==> config.mk <==
export PLATFORM = asap7
export DESIGN_NAME = frodo_seq_ctrl
export DESIGN_NICKNAME = d
export VERILOG_FILES = /design/src/rtl/frodo_ctrl_pkg.sv /design/src/rtl/seq_addr_gen.sv /design/src/rtl/frodo_seq_ctrl.sv
export SDC_FILE = /design/constraint.sdc
export NUM_CORES = 1
export LEC_CHECK = 0
export ABC_AREA = 1
export BUFFER_PORTS_ARGS = -buffer_cell BUFx2_ASAP7_75t_R
export CORE_ASPECT_RATIO = 0.9
export CORE_UTILIZATION = 59
export CORNER = TC
export DETAILED_ROUTE_END_ITERATION = 10
export GPL_TIMING_DRIVEN = 0
export PLACE_DENSITY = 0.82
export SLEW_MARGIN = 5
export SYNTH_ARGS = -nofsm -noshare
export SYNTH_HDL_FRONTEND = slang
export SYNTH_SLANG_ARGS = --single-unit
==> constraint.sdc <==
# times in ps, capacitances in fF
create_clock -name clk -period 575 [get_ports clk]
set_input_delay 115 -clock clk [delete_from_list [all_inputs] [get_ports clk]]
set_output_delay 115 -clock clk [all_outputs]
set_load 2 [all_outputs]
==> src/rtl/frodo_ctrl_pkg.sv <==
// Shared types and constants for the frodo sequencing controller.
// Instruction fields are packed MSB-first: opcode, idxA, idxB, idxC, n_inner, n_outer.
package frodo_ctrl_pkg;

    typedef enum logic [2:0] {
        ST_IDLE,
        ST_DECODE,
        ST_EXEC,
        ST_DRAIN,
        ST_DONE
    } state_t;

    localparam int OP_W          = 3;
    localparam int IDX_W         = 4;
    localparam int OUTER_W       = 4;
    localparam int DECODE_CYCLES = 4;

    localparam int OP_MODE = 0;
    localparam int OP_SIGN = 1;
    localparam int OP_WB   = 2;

    // Index slots counted up from n_inner: 0 = idxC, 1 = idxB, 2 = idxA.
    function automatic int idx_lsb(input int loop_w, input int slot);
        return OUTER_W + loop_w + slot * IDX_W;
    endfunction

    function automatic int opc_lsb(input int loop_w);
        return OUTER_W + loop_w + 3 * IDX_W;
    endfunction

endpackage

==> src/rtl/seq_addr_gen.sv <==
// Two-level loop counters and operand/result address generation.
// Offsets wrap inside a bank; the bank bits of each base pass through untouched.
module seq_addr_gen
    import frodo_ctrl_pkg::*;
#(
    parameter  int ADDR_WIDTH = 12,
    parameter  int BANK_W     = 2,
    parameter  int LOOP_WIDTH = 8,
    localparam int AW         = BANK_W + ADDR_WIDTH
) (
    input  logic                  clk,
    input  logic                  rst,
    input  logic                  load,
    input  logic                  issue,
    input  logic [LOOP_WIDTH-1:0] n_inner,
    input  logic [OUTER_W-1:0]    n_outer,
    input  logic [AW-1:0]         base_a,
    input  logic [AW-1:0]         base_b,
    input  logic [AW-1:0]         base_d,
    output logic [AW-1:0]         rd_addr_a,
    output logic [AW-1:0]         rd_addr_b,
    output logic [AW-1:0]         wr_tag,
    output logic                  mac_clr,
    output logic                  row_last,
    output logic                  op_last
);

    logic [LOOP_WIDTH-1:0] i_q;
    logic [OUTER_W-1:0]    o_q;
    // Running o*n_inner+i, so the B address needs no multiplier.
    logic [ADDR_WIDTH-1:0] k_q;

    assign row_last = (i_q == n_inner - LOOP_WIDTH'(1));
    assign op_last  = row_last && (o_q == n_outer - OUTER_W'(1));
    assign mac_clr  = issue && (i_q == '0);

    assign rd_addr_a = {base_a[AW-1 -: BANK_W], base_a[ADDR_WIDTH-1:0] + ADDR_WIDTH'(i_q)};
    assign rd_addr_b = {base_b[AW-1 -: BANK_W], base_b[ADDR_WIDTH-1:0] + k_q};
    assign wr_tag    = {base_d[AW-1 -: BANK_W], base_d[ADDR_WIDTH-1:0] + ADDR_WIDTH'(o_q)};

    // NOTE: sequential state uses non-blocking assignments so every flop samples pre-edge values.
    always_ff @(posedge clk or posedge rst) begin
        if (rst) begin
            i_q <= '0;
            o_q <= '0;
            k_q <= '0;
        end else if (load) begin
            i_q <= '0;
            o_q <= '0;
            k_q <= '0;
        end else if (issue) begin
            k_q <= k_q + ADDR_WIDTH'(1);
            if (row_last) begin
                i_q <= '0;
                o_q <= o_q + OUTER_W'(1);
            end else begin
                i_q <= i_q + LOOP_WIDTH'(1);
            end
        end
    end

endmodule

==> src/rtl/frodo_seq_ctrl.sv <==
// Instruction sequencer: descriptor fetch, outer x inner MAC issue with stall,
// and a fixed-latency write strobe into a bank-interleaved result memory.
module frodo_seq_ctrl
    import frodo_ctrl_pkg::*;
#(
    parameter  int ADDR_WIDTH = 12,
    parameter  int NUM_BANKS  = 4,
    parameter  int LOOP_WIDTH = 8,
    parameter  int PIPE_LAT   = 3,
    localparam int BANK_W     = $clog2(NUM_BANKS),
    localparam int INST_WIDTH = 19 + LOOP_WIDTH,
    localparam int AW         = BANK_W + ADDR_WIDTH
) (
    input  logic                  clk,
    input  logic                  rst,
    input  logic [INST_WIDTH-1:0] inst,
    input  logic                  inst_valid,
    output logic                  inst_ready,
    input  logic                  stall,
    output logic                  tbl_en,
    output logic [IDX_W-1:0]      tbl_addr,
    input  logic [AW-1:0]         tbl_data,
    output logic [AW-1:0]         rd_addr_a,
    output logic [AW-1:0]         rd_addr_b,
    output logic [AW-1:0]         wr_addr,
    output logic [NUM_BANKS-1:0]  wr_en,
    output logic                  mac_en,
    output logic                  mac_clr,
    output logic                  macs_mode,
    output logic                  macs_signal,
    output logic                  busy,
    output logic                  done,
    output logic                  err
);

    localparam int DCW = $clog2(DECODE_CYCLES);
    localparam int DRW = (PIPE_LAT > 1) ? $clog2(PIPE_LAT) : 1;

    state_t                state_q, state_d;
    logic [DCW-1:0]        dcnt_q;
    logic [DRW-1:0]        drain_q;
    logic [OP_W-1:0]       op_q;
    logic [LOOP_WIDTH-1:0] n_inner_q;
    logic [OUTER_W-1:0]    n_outer_q;
    logic [IDX_W-1:0]      idx_a_q, idx_b_q, idx_c_q;
    logic [AW-1:0]         base_a_q, base_b_q, base_d_q;
    logic                  err_q;

    logic                  accept, bad_inst, issue;
    logic                  row_last, op_last;
    logic [AW-1:0]         wr_tag;
    logic                  pipe_vld [PIPE_LAT];
    logic [AW-1:0]         pipe_tag [PIPE_LAT];

    logic [LOOP_WIDTH-1:0] f_inner;
    logic [OUTER_W-1:0]    f_outer;

    assign f_outer  = inst[OUTER_W-1:0];
    assign f_inner  = inst[OUTER_W +: LOOP_WIDTH];
    assign bad_inst = (f_inner == '0) || (f_outer == '0);
    assign accept   = inst_valid && (state_q == ST_IDLE);

    // NOTE: every combinational output gets a default first so no path infers a latch.
    always_comb begin
        state_d    = state_q;
        inst_ready = 1'b0;
        busy       = 1'b1;
        tbl_en     = 1'b0;
        tbl_addr   = '0;
        done       = 1'b0;
        issue      = 1'b0;
        case (state_q)
            ST_IDLE: begin
                inst_ready = 1'b1;
                busy       = 1'b0;
                if (inst_valid) state_d = bad_inst ? ST_DONE : ST_DECODE;
            end
            ST_DECODE: begin
                tbl_en = (dcnt_q != DCW'(DECODE_CYCLES - 1));
                case (dcnt_q)
                    DCW'(0): tbl_addr = idx_a_q;
                    DCW'(1): tbl_addr = idx_b_q;
                    DCW'(2): tbl_addr = idx_c_q;
                    default: tbl_addr = '0;
                endcase
                if (dcnt_q == DCW'(DECODE_CYCLES - 1)) state_d = ST_EXEC;
            end
            ST_EXEC: begin
                issue = !stall;
                if (issue && op_last) state_d = ST_DRAIN;
            end
            ST_DRAIN: begin
                if (drain_q == DRW'(PIPE_LAT - 1)) state_d = ST_DONE;
            end
            ST_DONE: begin
                done    = 1'b1;
                state_d = ST_IDLE;
            end
            default: state_d = ST_IDLE;
        endcase
    end

    always_ff @(posedge clk or posedge rst) begin
        if (rst) begin
            state_q   <= ST_IDLE;
            dcnt_q    <= '0;
            drain_q   <= '0;
            op_q      <= '0;
            n_inner_q <= '0;
            n_outer_q <= '0;
            idx_a_q   <= '0;
            idx_b_q   <= '0;
            idx_c_q   <= '0;
            base_a_q  <= '0;
            base_b_q  <= '0;
            base_d_q  <= '0;
            err_q     <= 1'b0;
        end else begin
            state_q <= state_d;
            dcnt_q  <= (state_q == ST_DECODE) ? dcnt_q + DCW'(1) : '0;
            drain_q <= (state_q == ST_DRAIN) ? drain_q + DRW'(1) : '0;
            if (accept) begin
                op_q      <= inst[opc_lsb(LOOP_WIDTH) +: OP_W];
                idx_a_q   <= inst[idx_lsb(LOOP_WIDTH, 2) +: IDX_W];
                idx_b_q   <= inst[idx_lsb(LOOP_WIDTH, 1) +: IDX_W];
                idx_c_q   <= inst[idx_lsb(LOOP_WIDTH, 0) +: IDX_W];
                n_inner_q <= f_inner;
                n_outer_q <= f_outer;
                err_q     <= bad_inst;
            end
            // Table data lags the request by one cycle.
            if (state_q == ST_DECODE) begin
                case (dcnt_q)
                    DCW'(1): base_a_q <= tbl_data;
                    DCW'(2): base_b_q <= tbl_data;
                    DCW'(3): base_d_q <= tbl_data ^ (AW'(1) << ADDR_WIDTH);
                    default: ;
                endcase
            end
        end
    end

    seq_addr_gen #(
        .ADDR_WIDTH (ADDR_WIDTH),
        .BANK_W     (BANK_W),
        .LOOP_WIDTH (LOOP_WIDTH)
    ) u_addr_gen (
        .clk       (clk),
        .rst       (rst),
        .load      (accept),
        .issue     (issue),
        .n_inner   (n_inner_q),
        .n_outer   (n_outer_q),
        .base_a    (base_a_q),
        .base_b    (base_b_q),
        .base_d    (base_d_q),
        .rd_addr_a (rd_addr_a),
        .rd_addr_b (rd_addr_b),
        .wr_tag    (wr_tag),
        .mac_clr   (mac_clr),
        .row_last  (row_last),
        .op_last   (op_last)
    );

    // NOTE: the write pipe is a handful of flops, so it is reset; that drops pending writes on rst.
    always_ff @(posedge clk or posedge rst) begin
        if (rst) begin
            for (int k = 0; k < PIPE_LAT; k++) begin
                pipe_vld[k] <= 1'b0;
                pipe_tag[k] <= '0;
            end
        end else begin
            pipe_vld[0] <= issue && row_last && op_q[OP_WB];
            pipe_tag[0] <= (issue && row_last && op_q[OP_WB]) ? wr_tag : '0;
            for (int k = 1; k < PIPE_LAT; k++) begin
                pipe_vld[k] <= pipe_vld[k-1];
                pipe_tag[k] <= pipe_tag[k-1];
            end
        end
    end

    always_comb begin
        wr_en = '0;
        if (pipe_vld[PIPE_LAT-1]) wr_en = NUM_BANKS'(1) << pipe_tag[PIPE_LAT-1][AW-1 -: BANK_W];
    end

    assign wr_addr     = pipe_tag[PIPE_LAT-1];
    assign mac_en      = issue;
    assign macs_mode   = op_q[OP_MODE];
    assign macs_signal = op_q[OP_SIGN];
    assign err         = done && err_q;

endmodule

==> impl_metrics.csv, run 1 <==
group,metric,value,unit
logic_synthesis,ys_ff_latch,146,
status,outcome,"finished clean",
cts,cts_hold_buf,0,
power_and_ir_drop,power,0.001376,W
power_and_ir_drop,p_switching,0.0005700,W
global_routing,grt_max_degree,51,
cts,cts_tree,"built",
cts,clk_pin_slew,16,ps
sta,finalMaxSlewViolations,0,
setup_path,critical_path_class,"flop to output port",
power_and_ir_drop,p_leak,96.05,nW
setup_path,critPathRequiredTime,460,ps
logic_synthesis,synth_area_leaders,"DFFASRHQNx1 47%, NOR2x1 8.3%, AO21x1 6.8%",
place,hpwl,1.612,mm
flow_run,cap_violations,0,
routing,wl_m2,696,um
routing,dr.first_iter.drc_count,185,
logic_synthesis,synth.top_cells.by_count,"146 x DFFASRHQNx1, 145 x INVx1, 110 x NOR2x1",
sta,period_share,0.9583,
routing,wl,2.043,mm
cts,post_cts_resized,0,
sta,holdWs,42.17,ps
logic_synthesis,synth_cells,827,
sta,fmax,1815,MHz
layout,fin_nets,1148,
setup_path,end_kind,"output port",
layout,layout-drive-gt1-share,0.2624,
setup_path,crit_slowest_cell,"DFFASRHQNx1",
die,die_h,15.33,um
layout,insertedDiodeCount,0,
cts,cts_setup_buffers,0,
cts,htreeDepth,4,
logic_synthesis,ys_warn_count,1,
sta,setup-violations-final,0,
power_and_ir_drop,p_clk_frac,0.204,
cts,clock-sinks,146,
cts,clockBufferDepth,2,
power_and_ir_drop,power.share.combinational,0.488,
power_and_ir_drop,p_int,0.0008063,W
die,io_pins,104,
routing,drc_errors,0,
place,place_congestion,0.5541,
sta,worst_pin_slew,127.9,ps
global_routing,grt_pass1_vias,7160,
routing,wl_m4,190,um
routing,first_pass_iters,4,
logic_synthesis,syn-mean-instance-area,0.1409,um^2
place,port_buffers,103,
die,core_region_area,195.0,um^2
die,floorplan.initialDensity,0.5974,
layout,area_growth,19.86,%
die,dieArea,257.8,um^2
global_routing,grt_use_total,0.09989,
global_routing,overflow,0,
logic_synthesis,ys_types,38,
routing,vias_per_cell,6.339,
setup_path,rrSetupSlack,200,ps
global_routing,grt_pass1_wl,3.311,mm
setup_path,slowest_delay,89,ps
sta,hold_viol_final,0,
sta,setup_tns,0,ps
layout,n_fill_cell,1046,
min_path,hold_path.class,"flop to flop",
die,die_w,16.81,um
power_and_ir_drop,seqPwrFrac,0.309,
sta,maxSlewHeadroom,0.6005,
logic_synthesis,ys.flop_type,"DFFASRHQNx1",
cts,clock_latency,85,ps
setup_path,worstPathArrival,436,ps
place,place_inst,1175,
routing,dr_wl_m3,1.090,mm
layout,stdcell_count,1207,
power_and_ir_drop,switching_share,0.4141,
sta,fin_crit,551.0,ps
setup_path,cp_max_fo,6,
cts,cts-root-buf,"BUFx4",
logic_synthesis,netlist_area,116.5,um^2
logic_synthesis,ys_seq_area_frac,0.4750,
power_and_ir_drop,ir_worst_vdd,3.007,mV
sta,fin_skew,6.351,ps
logic_synthesis,synth_top_area_frac,0.4750,
sta,rsz0062_at_grt,"no",
logic_synthesis,yosysMostFrequentCell,"DFFASRHQNx1",
die,num_rows,49,
setup_path,worstPathCellList,"NOR2x1 -> INVx1 -> AND3x1 -> AOI21x1 -> INVx1 -> FAx1 -> OA21x2 -> NOR2x1 -> NAND2x1 -> AO22x1 -> XOR2x2 -> BUFx2",
logic_synthesis,yosys.area.top_type,"DFFASRHQNx1",
power_and_ir_drop,power_density,9855,nW/um^2
logic_synthesis,async_flop_share,1.000,
routing,antenna_left,0,
routing,vias,7651,
setup_path,setup.worst_path.start_class,"flop",
cts,numCtsBuffers,17,
routing,wl_per_cell,1.693,um
cell type report:
class / instances / area (um^2) / share of cell area
Timing Repair Buffer: 105 / 8.384 / 0.06003
Multi-Input combinational cell: 489 / 51.31 / 0.3674
Tie cell: 146 / 6.386 / 0.04572
Buffer: 43 / 3.310 / 0.02370
Clock inverter: 12 / 1.589 / 0.01138
Inverter: 148 / 6.561 / 0.04698
Clock buffer: 20 / 3.922 / 0.02808
Tap cell: 98 / 2.858 / 0.02046
Sequential cell: 146 / 55.35 / 0.3963
per-layer routing:
metal,vias to the layer above,share of wire,GRT usage
M6,0,0,0
M7,-,0,0
M1,2958,-,-
M2,4204,0.34,0.2117
M4,74,0.093,0.02668
M3,415,0.53,0.2186
M5,0,0.032,0.02986
power groups by stage:
stage               logic, W  clock network [W]  registers (W)
finish              0.000671           0.000281       0.000425
detailed placement  0.000671                  0       0.000430
floorplan           0.000559                  0       0.000419
global placement    0.000661                  0       0.000430
CTS                 0.000674           0.000282       0.000425
global route        0.000704           0.000292       0.000430
placed cells by master (no fill, tap or decap), types with 3 or more instances in the layout:
cell and count:
XNOR2x2 8, OAI22x1 3, NOR3x1 3, OR3x1 9
AOI22x1 3, FAx1 7, AO21x1 91, NOR2x2 4
OA21x2 14, INVx3 3, NAND2x2 5, AOI21x1 16
INVx2 3, NAND3x1 12, INVx1 144, AND2x2 29
OAI21x1 19, TIEHIx1 146, XOR2x2 36, AND4x1 10
BUFx10 17, AND3x1 47, OR2x2 4, NAND2x1 40
BUFx2 142, AOI211x1 5, DFFASRHQNx1 146, INVx6 4
INVx4 4, NOR2x1 110
critical path: cells and delay by family (launching register included):
kind | cells | cell delay [ps]
DFF | 1 | 89
adders and majority gates | 1 | 24
AOI/OAI and AO/OA | 3 | 76
buffers and inverters | 3 | 48
and+or+nand+nor | 4 | 80
xor gates and xnor gates | 1 | 33
final timing paths:
path | end | start | cells past startpoint
worst max-delay path | rd_addr_b[10] | u_addr_gen.k_q[3] | 12
worst min-delay path | pipe_tag[16] | pipe_tag[30] | 1
worst max register to register | pipe_tag[39] | u_addr_gen.o_q[0] | 8
worst min register to register | pipe_tag[16] | pipe_tag[30] | 1
max in group asynchronous | n_inner_q[7] | rst | 4
min in group asynchronous | pipe_tag[26] | rst | 2
stage by stage:
step	area [um^2]	setup slack [ps]	util
after floorplan	122.9	64.60	-
after global placement	133.2	-47.73	0.6831
after detailed placement	134.2	113.2	0.6878
after CTS	139.7	22.80	0.7161
after global routing	139.7	6.906	0.7161
final	139.7	24.00	0.7161
kinds of logic (layout without fill, tap and decap cells):
kind of cell | after synthesis | in the layout | share of synthesized area
AOI/OAI and AO/OA | 159 | 159 | 0.1398
xor gates and xnor gates | 44 | 44 | 0.06056
adders and majority gates | 8 | 8 | 0.01339
buffers and inverters | 191 | 328 | 0.08433
DFF | 146 | 146 | 0.4750
other | 1 | 146 | 0.0003754
and+or+nand+nor | 278 | 278 | 0.2266
flip-flops by register name (all words and copies together), names as in the netlist, 3 cells and up:
| register | cells |
|---|---|
| idx_c_q | 4 |
| state_q | 3 |
| u_addr_gen.o_q | 4 |
| n_inner_q | 8 |
| op_q | 3 |
| u_addr_gen.i_q | 8 |
| idx_a_q | 4 |
| base_d_q | 14 |
| base_a_q | 14 |
| pipe_vld | 3 |
| n_outer_q | 4 |
| pipe_tag | 28 |
| wr_addr | 14 |
| base_b_q | 14 |
| idx_b_q | 4 |
| u_addr_gen.k_q | 12 |
No activity file was read; power rests on OpenSTA's default activity.
==> run 2, diff against run 1 <==
- CORE_UTILIZATION: 59 -> 50
- PLACE_DENSITY: 0.82 -> 0.72
==> impl_metrics.csv, run 2 (synthesis results as in run 1) <==
group,metric,value,unit
setup_path,critical_path_class,"flop to output port",
routing,drc_errors,0,
cts,clock-sinks,146,
global_routing,grt_max_degree,56,
layout,layout-drive-gt1-share,0.2611,
sta,period_share,0.9582,
sta,fmax,1815,MHz
sta,fin_crit,551.0,ps
cts,post_cts_resized,0,
routing,antenna_left,0,
layout,insertedDiodeCount,0,
routing,top_layer,"M5",
power_and_ir_drop,p_leak,95.84,nW
layout,n_fill_cell,1269,
sta,rsz0062_at_grt,"no",
setup_path,r2r_cells,8,
cts,clk_pin_slew,16,ps
sta,worst_pin_slew,117.4,ps
die,io_pins,104,
layout,top_register,"pipe_tag",
routing,vias_per_cell,6.241,
global_routing,grt_pass1_wl,3.365,mm
layout,multi_input_area,51.31,um^2
layout,fin_nets,1148,
cts,cts-root-buf,"BUFx4",
layout,final_util,0.6070,
routing,wl_m2,758,um
sta,fin_skew,5.603,ps
die,die_h,16.48,um
routing,wl_per_cell,1.696,um
cts,cts_tree,"built",
min_path,hold_path.class,"flop to flop",
place,place_inst,1183,
routing,wl,2.057,mm
cts,clockBufferDepth,2,
cts,cts_setup_buffers,0,
cts,cts_hold_buf,0,
layout,final_cell_mix,"146 x DFFASRHQNx1, 146 x TIEHIx1, 144 x INVx1",
min_path,min_path_cells,1,
routing,vias,7570,
sta,finalMaxSlewViolations,0,
die,floorplan.initialDensity,0.5077,
flow_run,cap_violations,0,
routing,dr_wl_m3,1.066,mm
routing,wl_m4,168,um
routing,dr.first_iter.drc_count,87,
global_routing,overflow,0,
place,place_congestion,0.5459,
layout,largest_register_ffs,28,
layout,final_area,139.3,um^2
routing,first_pass_iters,4,
power_and_ir_drop,ir_worst_vdd,2.988,mV
layout,regArea,55.35,um^2
setup_path,setup.worst_path.start_class,"flop",
status,outcome,"finished clean",
die,die_w,18.09,um
power_and_ir_drop,power_density,9833,nW/um^2
cts,numCtsBuffers,17,
die,dieArea,298.2,um^2
sta,maxSlewHeadroom,0.6333,
cts,htreeDepth,4,
layout,stdcell_count,1213,
global_routing,grt_use_total,0.08809,
die,num_rows,53,
setup_path,cp_max_fo,6,
setup_path,critPathRequiredTime,460,ps
place,hpwl,1.625,mm
sta,setup-violations-final,0,
setup_path,worstPathArrival,436,ps
sta,hold_viol_final,0,
layout,area_growth,19.54,%
setup_path,end_kind,"output port",
place,port_buffers,103,
power_and_ir_drop,power,0.001370,W
die,core_region_area,229.5,um^2
place,post_dp_cell_area,134.4,um^2
sta,setup_tns,0,ps
global_routing,grt_pass1_vias,7080,
cts,clock_latency,84,ps
-- run 2: cell types whose count changed in the layout (fill, tap and decap cells not counted) --
cell          before  now
CKINVDCx5p33       2    0
INVx5              0    2
INVx4              4    3
INVx3              3    1
BUFx2            142  143
-- run 2: final cells by class --
type / count / area share
Tie cell: 146 / 0.04584
Multi-Input combinational cell: 489 / 0.3683
Buffer: 43 / 0.02376
Tap cell: 106 / 0.02219
Clock buffer: 21 / 0.02868
Clock inverter: 9 / 0.006594
Timing Repair Buffer: 105 / 0.06018
Sequential cell: 146 / 0.3973
Inverter: 148 / 0.04710
-- run 2: per-stage QoR --
step / setup WS [ps] / hold slack (ps)
2_1_floorplan: 64.60 / 46.63
5_1_grt: 2.307 / 40.61
4_1_cts: 20.17 / 42.66
3_3_place_gp: -64.31 / 46.69
6_report: 24.02 / 42.11
3_5_place_dp: 111.2 / 46.97
-- run 2: final timing paths --
check / startpoint / end / slack (ps)
min reg2reg: pipe_tag[31] / pipe_tag[17] / 42
min in group asynchronous: rst / wr_addr[13] / 50
max: u_addr_gen.k_q[3] / rd_addr_b[10] / 24
max reg2reg: u_addr_gen.o_q[0] / pipe_tag[39] / 207
min: pipe_tag[31] / pipe_tag[17] / 42
max in group asynchronous: rst / op_q[2] / 374
-- run 2: power breakdown --
part / internal (W) / switching, W
sequential: 0.000341 / 0.0000843
combinational: 0.000314 / 0.000356
clock: 0.000151 / 0.000123
-- run 2: worst max-delay path: stages, from the launching register on --
cell         delay [ps]
DFFASRHQNx1          88
NOR2x1               29
INVx1                13
AND3x1               27
AOI21x1              15
INVx1                15
FAx1                 24
OA21x2               33
NOR2x1               16
NAND2x1              10
AO22x1               28
XOR2x2               33
BUFx2                20
-- run 2: routing by layer --
metal / track usage / vias up
M6: 0 / 0
M5: 0.02614 / 0
M4: 0.02406 / 71
M1: - / 2956
M2: 0.1965 / 4168
M3: 0.1844 / 375
M7: 0 / -
